File: src/rtl/control_unit_if.sv
// control_unit_if: run/memory/IR inputs and datapath control strobes of the sequencer
interface control_unit_if #(parameter int NREGS = 16, parameter int OPW = 5);
  logic run, mem_ready;
  logic [31:0] IR;
  logic PCout, Zhighout, Zlowout, MDRout, Cout;
  logic MARin, Zin, PCin, MDRin, IRin, Yin, HIin, LOin;
  logic IncPC, Read;
  logic [NREGS-1:0] Rin, Rout;
  logic [OPW-1:0] alu_op;
  logic instr_done, halted;
  modport master(
    input run, mem_ready, IR,
    output PCout, Zhighout, Zlowout, MDRout, Cout, MARin, Zin, PCin, MDRin, IRin,
    Yin, HIin, LOin, IncPC, Read, Rin, Rout, alu_op, instr_done, halted
  );
  modport slave(
    output run, mem_ready, IR,
    input PCout, Zhighout, Zlowout, MDRout, Cout, MARin, Zin, PCin, MDRin, IRin,
    Yin, HIin, LOin, IncPC, Read, Rin, Rout, alu_op, instr_done, halted
  );
endinterface

File: src/rtl/control_unit.sv
// control_unit: hardwired Moore fetch/decode/execute sequencer for the CPU datapath
module control_unit #(
  parameter int NREGS = 16,
  parameter int OPW = 5
) (
  input logic Clock,
  input logic clear,
  control_unit_if.master bus
);
  localparam logic [3:0] IDLE = 4'd0, T0 = 4'd1, T1 = 4'd2, T2 = 4'd3, T3 = 4'd4;
  localparam logic [3:0] T4 = 4'd5, T5 = 4'd6, T6 = 4'd7, HALT = 4'd8;
  logic [3:0] state, state_nxt;
  logic [4:0] op;
  logic [3:0] ra, rb, rc, rout_idx;
  logic rr, imm, md, nn, hlt, nop, rout_en, rin_en;
  logic [NREGS-1:0] one;
  logic unused_ir;
  assign op = bus.IR[31:27];
  assign ra = bus.IR[26:23];
  assign rb = bus.IR[22:19];
  assign rc = bus.IR[18:15];
  assign unused_ir = ^bus.IR[14:0];
  assign one = NREGS'(1);
  assign rr = op >= 5'd3 && op <= 5'd11;
  assign imm = op >= 5'd12 && op <= 5'd14;
  assign md = op == 5'd15 || op == 5'd16;
  assign nn = op == 5'd17 || op == 5'd18;
  assign hlt = op == 5'd27;
  assign nop = !(rr || imm || md || nn || hlt);
  // next step of the instruction sequence
  always_comb begin
    state_nxt = state == IDLE ? (bus.run ? T0 : IDLE) :
                state == T0 ? T1 :
                state == T1 ? (bus.mem_ready ? T2 : T1) :
                state == T2 ? T3 :
                state == T3 ? (hlt ? HALT : nop ? IDLE : T4) :
                state == T4 ? (nn ? IDLE : T5) :
                state == T5 ? (md ? T6 : IDLE) :
                state == HALT ? HALT : IDLE;
  end
  // state register; clear low forces IDLE from any state
  always_ff @(posedge Clock) begin
    state <= !clear ? IDLE : state_nxt;
  end
  assign bus.PCout = state == T0;
  assign bus.MARin = state == T0;
  assign bus.IncPC = state == T0;
  assign bus.Zin = state == T0 || (state == T3 && nn) || (state == T4 && (rr || imm || md));
  assign bus.Read = state == T1;
  assign bus.MDRin = state == T1;
  assign bus.MDRout = state == T2;
  assign bus.IRin = state == T2;
  assign bus.Yin = state == T3 && (rr || imm || md);
  assign bus.Cout = state == T4 && imm;
  assign bus.Zlowout = (state == T4 && nn) || (state == T5 && (rr || imm || md));
  assign bus.LOin = state == T5 && md;
  assign bus.Zhighout = state == T6;
  assign bus.HIin = state == T6;
  assign bus.PCin = 1'b0;
  assign bus.halted = state == HALT;
  assign bus.instr_done = (state == T3 && (nop || hlt)) || (state == T4 && nn) ||
                          (state == T5 && (rr || imm)) || state == T6;
  // one-hot register selects; drive and load never overlap in a step
  always_comb begin
    rout_en = (state == T3 && (rr || imm || md || nn)) || (state == T4 && (rr || md));
    rout_idx = state == T3 ? (md ? ra : rb) : (md ? rb : rc);
    rin_en = (state == T4 && nn) || (state == T5 && (rr || imm));
    bus.Rout = rout_en ? one << rout_idx : '0;
    bus.Rin = rin_en ? one << ra : '0;
  end
  // ALU opcode, with immediates mapped onto their register-form operation
  always_comb begin
    bus.alu_op = (state == T3 && nn) || (state == T4 && (rr || md)) ? OPW'(op) :
                 state == T4 && imm ? (op == 5'd12 ? OPW'(5'd3) : op == 5'd13 ? OPW'(5'd5) : OPW'(5'd6)) :
                 '0;
  end
endmodule

File: src/flat_wrapper.sv
// flat-port wrapper written by rule: the top's interface ports become plain ports
module control_unit_flat 
#(
  parameter int NREGS = 16,
  parameter int OPW = 5
)
  (Clock, clear, bus_run, bus_mem_ready, bus_IR, bus_PCout, bus_Zhighout, bus_Zlowout, bus_MDRout, bus_Cout, bus_MARin, bus_Zin, bus_PCin, bus_MDRin, bus_IRin, bus_Yin, bus_HIin, bus_LOin, bus_IncPC, bus_Read, bus_Rin, bus_Rout, bus_alu_op, bus_instr_done, bus_halted);
  control_unit_if #(.NREGS(NREGS), .OPW(OPW)) bus_i ();
  input logic Clock;
  input logic clear;
  input wire logic [$bits(bus_i.run)-1:0] bus_run;
  input wire logic [$bits(bus_i.mem_ready)-1:0] bus_mem_ready;
  input wire logic [$bits(bus_i.IR)-1:0] bus_IR;
  output wire logic [$bits(bus_i.PCout)-1:0] bus_PCout;
  output wire logic [$bits(bus_i.Zhighout)-1:0] bus_Zhighout;
  output wire logic [$bits(bus_i.Zlowout)-1:0] bus_Zlowout;
  output wire logic [$bits(bus_i.MDRout)-1:0] bus_MDRout;
  output wire logic [$bits(bus_i.Cout)-1:0] bus_Cout;
  output wire logic [$bits(bus_i.MARin)-1:0] bus_MARin;
  output wire logic [$bits(bus_i.Zin)-1:0] bus_Zin;
  output wire logic [$bits(bus_i.PCin)-1:0] bus_PCin;
  output wire logic [$bits(bus_i.MDRin)-1:0] bus_MDRin;
  output wire logic [$bits(bus_i.IRin)-1:0] bus_IRin;
  output wire logic [$bits(bus_i.Yin)-1:0] bus_Yin;
  output wire logic [$bits(bus_i.HIin)-1:0] bus_HIin;
  output wire logic [$bits(bus_i.LOin)-1:0] bus_LOin;
  output wire logic [$bits(bus_i.IncPC)-1:0] bus_IncPC;
  output wire logic [$bits(bus_i.Read)-1:0] bus_Read;
  output wire logic [$bits(bus_i.Rin)-1:0] bus_Rin;
  output wire logic [$bits(bus_i.Rout)-1:0] bus_Rout;
  output wire logic [$bits(bus_i.alu_op)-1:0] bus_alu_op;
  output wire logic [$bits(bus_i.instr_done)-1:0] bus_instr_done;
  output wire logic [$bits(bus_i.halted)-1:0] bus_halted;
  assign bus_i.run = bus_run;
  assign bus_i.mem_ready = bus_mem_ready;
  assign bus_i.IR = bus_IR;
  assign bus_PCout = bus_i.PCout;
  assign bus_Zhighout = bus_i.Zhighout;
  assign bus_Zlowout = bus_i.Zlowout;
  assign bus_MDRout = bus_i.MDRout;
  assign bus_Cout = bus_i.Cout;
  assign bus_MARin = bus_i.MARin;
  assign bus_Zin = bus_i.Zin;
  assign bus_PCin = bus_i.PCin;
  assign bus_MDRin = bus_i.MDRin;
  assign bus_IRin = bus_i.IRin;
  assign bus_Yin = bus_i.Yin;
  assign bus_HIin = bus_i.HIin;
  assign bus_LOin = bus_i.LOin;
  assign bus_IncPC = bus_i.IncPC;
  assign bus_Read = bus_i.Read;
  assign bus_Rin = bus_i.Rin;
  assign bus_Rout = bus_i.Rout;
  assign bus_alu_op = bus_i.alu_op;
  assign bus_instr_done = bus_i.instr_done;
  assign bus_halted = bus_i.halted;
  control_unit #(.NREGS(NREGS), .OPW(OPW)) u_core (.Clock(Clock), .clear(clear), .bus(bus_i));
endmodule
File: config.mk
export PLATFORM = asap7
export DESIGN_NAME = control_unit_flat
export DESIGN_NICKNAME = d
export VERILOG_FILES = /design/src/rtl/control_unit_if.sv /design/src/rtl/control_unit.sv /design/src/flat_wrapper.sv
export SDC_FILE = /design/constraint.sdc
export NUM_CORES = 1
export LEC_CHECK = 0
export ABC_AREA = 1
export BUFFER_PORTS_ARGS = -buffer_cell BUFx2_ASAP7_75t_R
export CORE_MARGIN = 1.2
export CORE_UTILIZATION = 44
export CORNER = TC
export CTS_BUF_LIST = BUFx4_ASAP7_75t_R BUFx8_ASAP7_75t_R
export DETAILED_ROUTE_END_ITERATION = 10
export PLACE_DENSITY_LB_ADDON = 0.25
export SYNTH_ARGS = -nofsm -noshare
export SYNTH_HDL_FRONTEND = slang
export SYNTH_SLANG_ARGS = --single-unit
File: constraint.sdc
# times in ps, capacitances in fF
create_clock -name Clock -period 320 [get_ports Clock]
set_clock_uncertainty 15 [all_clocks]
set_input_delay 64 -clock Clock [delete_from_list [all_inputs] [get_ports Clock]]
set_output_delay 64 -clock Clock [all_outputs]
set_load 10 [all_outputs]
# ---- After elaboration in Yosys (flattened, before gate mapping)
# Index checks and enable logic that the tools add are counted.
dict set report op_classes {
  add_sub_neg 0
  reduce_logical 32
  mux 23
  shifts 2
  order_cmp 4
  n_div 0
  multipliers 0
  bitwise_logic 0
  eq_ne 15
}
# op count
set op_table {}
lappend op_table {{4-bit 2-to-1 mux} 12}
lappend op_table {{16-bit 2-to-1 mux} 2}
lappend op_table {{1-bit by 4-bit << shifter with 16-bit output, first input constant} 2}
lappend op_table {{5-bit == test, second input constant} 4}
lappend op_table {{1-bit logical OR} 17}
lappend op_table {{4-bit by 3-bit == test with 1-bit output, second input constant} 4}
lappend op_table {{5-bit by 4-bit == test with 1-bit output, second input constant} 3}
lappend op_table {{5-bit 2-to-1 mux} 3}
lappend op_table {{1-bit logical AND} 13}
lappend op_table {{5-bit by 4-bit less-or-equal comparator with 1-bit output, second input constant} 2}
lappend op_table {{3-bit 2-to-1 mux} 3}
lappend op_table {{4-bit by 2-bit == test with 1-bit output, second input constant} 2}
lappend op_table {{5-bit by 2-bit >= comparator with 1-bit output, second input constant} 1}
lappend op_table {{5-bit by 4-bit >= comparator with 1-bit output, second input constant} 1}
lappend op_table {{4-bit by 1-bit == test with 1-bit output, second input constant} 1}
lappend op_table {{4-bit == test, second input constant} 1}
lappend op_table {{4-bit zero test} 1}
lappend op_table {{1-bit 2-to-1 mux} 2}
lappend op_table {{2-bit 2-to-1 mux} 1}
lappend op_table {{1-bit zero test} 1}
dict set report totals {
  in_bits 36
  latchBits 0
  mem_count 0
  register_bits 4
  mem_bits_ro 0
  ramBits 0
  output_inout_bits 54
}

# ---- Longest topological paths before layout
dict set report logic_depth {
  depth_word 13
  mapped_depth 10
}

# ---- Worst setup path after synthesis
# OpenSTA, ideal clock, no wires.
dict set report synth_timing {
  kind {input port to output port}
  from {in bus_IR[31]}
  to {out bus_Rout[10]}
  cell_stages 10
  required_ps 241.0
  slack_ps -66.0
  arrival_time_ps 307.0
  cell_sequence {BUFx6f > INVx3 > AOI21x1 > NOR2x2 > OAI21x1 > NOR2x1 > INVx1 > NAND2x1 > NAND2x2 > NOR2x1}
}
dict set report synth_between {
  elab_chain_cells 8
}
# element line_no
set synth_rtl {}
lappend synth_rtl {{from (decl)} flat_wrapper.sv:13} ;# input wire logic [$bits(bus_i.IR)-1:0] bus_IR;
lappend synth_rtl {{5-bit by 2-bit >= comparator with 1-bit output (tied with other cells)} control_unit.sv:24} ;# assign rr = op >= 5'd3 && op <= 5'd11;
lappend synth_rtl {{1-bit logical AND, on equally long branches} {control_unit.sv:24, control_unit.sv:25}}
lappend synth_rtl {{1-bit logical OR (3 in series)} control_unit.sv:65} ;# rout_en = (state == T3 && (rr || imm || md || nn)) || (state == T4 && (rr || md));
lappend synth_rtl {{1-bit logical AND} control_unit.sv:65}
lappend synth_rtl {{1-bit logical OR} control_unit.sv:65}
lappend synth_rtl {{16-bit 2-to-1 mux *} control_unit.sv:68} ;# bus.Rout = rout_en ? one << rout_idx : '0;
lappend synth_rtl {{to (decl)} flat_wrapper.sv:30} ;# output wire logic [$bits(bus_i.Rout)-1:0] bus_Rout;
# Mark *: on every way between the ends. The rest lies on a longest branch, timed or not.

# ---- Worst setup path in the final report
dict set report layout_timing {
  from {reg u_core.state[3]}
  to {out bus_Rout[1]}
}
dict set report layout_between {
  elab_chain_cells 4
}
# element line_no
set layout_rtl {}
lappend layout_rtl {{from (decl)} control_unit.sv:12} ;# logic [3:0] state, state_nxt;
lappend layout_rtl {{from (signal assigned)} control_unit.sv:43} ;# state <= !clear ? IDLE : state_nxt;
lappend layout_rtl {{4-bit by 3-bit == test with 1-bit output, on equally long branches} {control_unit.sv:65, control_unit.sv:66}}
lappend layout_rtl {{4-bit 2-to-1 mux / 1-bit logical AND (equally long branches)} {control_unit.sv:66, control_unit.sv:65}}
lappend layout_rtl {{1-bit by 4-bit << shifter with 16-bit output / 1-bit logical OR (equally long branches)} {control_unit.sv:68, control_unit.sv:65}}
lappend layout_rtl {{16-bit 2-to-1 mux *} control_unit.sv:68}
# Marks and branches as above.

==> results.toml <==
[outcome]
status = "finished, violations left"
violations = "setup timing"

[layout]
area_delta_synth_final_pct = 81.4
diodes = 0
top_regs = "u_core.state: 4 flops"
largest_reg_flops = 4
drive_above_1_share_pct = 59.3
multi_input_area_sq_um = 20.7
regArea_sq_um = 1.17
top_register = "u_core.state"
fillCellCount = 186
nets = 372

[setup_path]
max_stage_delay_ps = 53
critPathLaunchType = "flip-flop"
required_ps = 241
r2r-end = "u_core.state[0]$_SDFF_PN0_"
cp_slowest_cell = "DFFHQNx1"
crit_chain = "INVx1 -> NOR2x1 -> AND2x4 -> INVx4 -> BUFx6f -> AOI21x1 -> NOR2x2 -> NAND3x1 -> NOR2x1 -> BUFx6f"
arrival_ps = 324
crit_type = "reg2out"
cp-end-kind = "primary output"
ff2ff_path_depth = 10
timing.rr.start = "u_core.state[3]$_SDFF_PP0_"
crit_fanout = 6
reg2reg_slack_ps = 58

[timing]
post-route-min-period_ps = 403
min_period_over_period_pct = 126
fin_ws_ps = -83.4
relSlewSlack_pct = 76.6
rsz0062_at_grt = "yes"
tightest_slew_ps = 75.0
slew_violations = 0
max_freq_ghz = 2.48
finalSetupViolations = 42
fin_hold_ws_ps = 27.5
finalHoldViolations = 0

[floorplanning]
io_pins = 90
core_sq_um = 47.0
die_height_microns = 9.43
die-width_microns = 9.43
initial_core_util_pct = 46.3
dieArea_sq_um = 89.0
std_cell_rows = 25

[global_routing]
grt_pass1_wl_microns = 1040
grt_pass1_vias = 2322
grt-ovfl-total = 0
grt_util_all_layers_pct = 8.86
grt_max_degree = 9

[worst_hold_path]
hold_class = "in2reg"
hold_end = "u_core.state[3]$_SDFF_PP0_"
hold_start = "clear"
hold-path-cell-count = 2

[drt]
routed_wl_microns = 667
first_pass_iters = 3
top_layer_used = "M5"
drtAntennaViolNets = 0
viasPerCell = 6.17
routedWlPerCell_microns = 1.74
dr_wl_m3_microns = 342
wl_m2_microns = 232
routed-via-count = 2371
wl_m4_microns = 57
drc_errors = 0
drtIter0Drc = 26

[logic_synthesis]
syn_inst = 220
synth_area_sq_um = 21.8
syn_nets = 256
yosysUniqueCellTypes = 23
yosysWarnings = 1
yosysSeqAreaShare_pct = 5.36
syn_avg_cell_area_sq_um = 0.0989
ys_seq_elements = 4

[clock_tree]
tritoncts = "done"
insertion_delay_ps = 44
clk_pin_slew_worst_paths_ps = 10
ctsHtreeMaxLevel = 1
clk_path_buf_depth = 2
cts_buffers = 3
cts.sinks = 4
hold_buffers = 0
cts-root-buf = "BUFx4"

[placement]
portBuffers = 73
gp_congestion = 0.516
hpwlAfterDp_microns = 501

[pwr]
ir_worst_vdd_mv = 0.901
total_leakage_power_nw = 52.5
power_w = 0.000104
p_per_area_nw_per_um2 = 2640

[job]
cap_violations = 0
==> worst max-delay path, delay by kind of cell (launching register included) <==
family	cells	cell delay, ps
simple gates	5	128
buf+inv	4	75
flops	1	53
compound gates	1	18
==> layout by cell type, fill, tap and decap left out, types with 9 or more instances in the layout <==
cell type | synthesis | layout
NAND2x2 | 7 | 9
BUFx2 | 11 | 23
AOI21x1 | 26 | 26
BUFx6f | 1 | 49
OAI21x1 | 23 | 23
NOR2x1 | 47 | 21
INVx1 | 23 | 18
NAND2x1 | 12 | 10
BUFx3 | 0 | 44
NOR2x2 | 2 | 28
AND3x1 | 13 | 11
==> cell usage after synthesis (all sizes together) <==
master / n / area, sq um
NOR2: 49 / 4.40
INV: 29 / 1.37
AOI21: 26 / 3.03
OAI21: 23 / 2.68
NAND2: 19 / 2.07
AND3: 13 / 1.14
AND2: 12 / 1.05
BUF: 12 / 0.948
NAND3: 10 / 1.60
OR3: 9 / 0.787
AO21: 6 / 0.525
DFFHQN: 4 / 1.17
AND4: 2 / 0.204
AOI211: 2 / 0.350
AO22: 1 / 0.131
NOR3: 1 / 0.160
OA21: 1 / 0.102
TIELO: 1 / 0.0437
==> per-layer routing <==
| layer | track usage, % | vias up |
|---|---|---|
| M1 | - | 941 |
| M2 | 18.4 | 1246 |
| M3 | 18.8 | 143 |
| M4 | 2.76 | 41 |
| M5 | 2.58 | 0 |
| M6 | 0 | 0 |
| M7 | 0 | - |
==> worst max path at each step <==
stage	from	endpoint	slack, ps
global route	u_core.state[3]$_SDFF_PP0_	bus_Rout[7]	-92
floorplan	bus_IR[31]	bus_Rout[10]	-63
finish	u_core.state[3]$_SDFF_PP0_	bus_Rout[1]	-83
global placement	bus_IR[31]	bus_Rout[0]	-83
detailed placement	bus_IR[31]	bus_Rout[0]	-85
CTS	u_core.state[3]$_SDFF_PP0_	bus_Rout[3]	-79
==> metrics by stage <==
step	setup WS, ps	utilization (%)	setup TNS, ps	cell area (sq um)	instances
after floorplan	-62.7	-	-1608	23.2	220
after global placement	-82.8	69.7	-2909	32.8	373
after detailed placement	-85.5	69.7	-3007	32.8	373
after CTS	-78.6	80.9	-2633	38.0	381
after global routing	-91.7	84.0	-3218	39.5	384
final	-83.4	84.0	-2925	39.5	384
==> power breakdown <==
group          internal (W)  switching [W]
registers         0.0000154    0.000000155
logic             0.0000240      0.0000422
clock network     0.0000166     0.00000606
total             0.0000560      0.0000484
==> cell families (layout without fill, tap and decap cells) <==
group / Yosys count / in the layout / share of synthesized area, %
AND/OR/NAND/NOR: 115 / 115 / 52.4
AO/OA/AOI/OAI: 59 / 59 / 31.3
buffers and inverters: 41 / 155 / 10.6
flip-flops: 4 / 4 / 5.36
other: 1 / 1 / 0.201
==> final cells by class <==
class	count	share of cell area [%]
Multi-Input combinational cell	174	52.3
Clock buffer	3	0.775
Sequential cell	4	2.95
Inverter	29	4.13
Tap cell	50	3.69
Tie cell	1	0.111
Timing Repair Buffer	123	36.0
==> timing repair <==
action	CTS	global route
pin swaps	31	15
hold endpoints to repair	0	0
setup buffers	6	3
endpoints found under the setup margin	43	48
gates resized for setup	156	27
cloned	1	0
(Power assumes the default switching activity.)
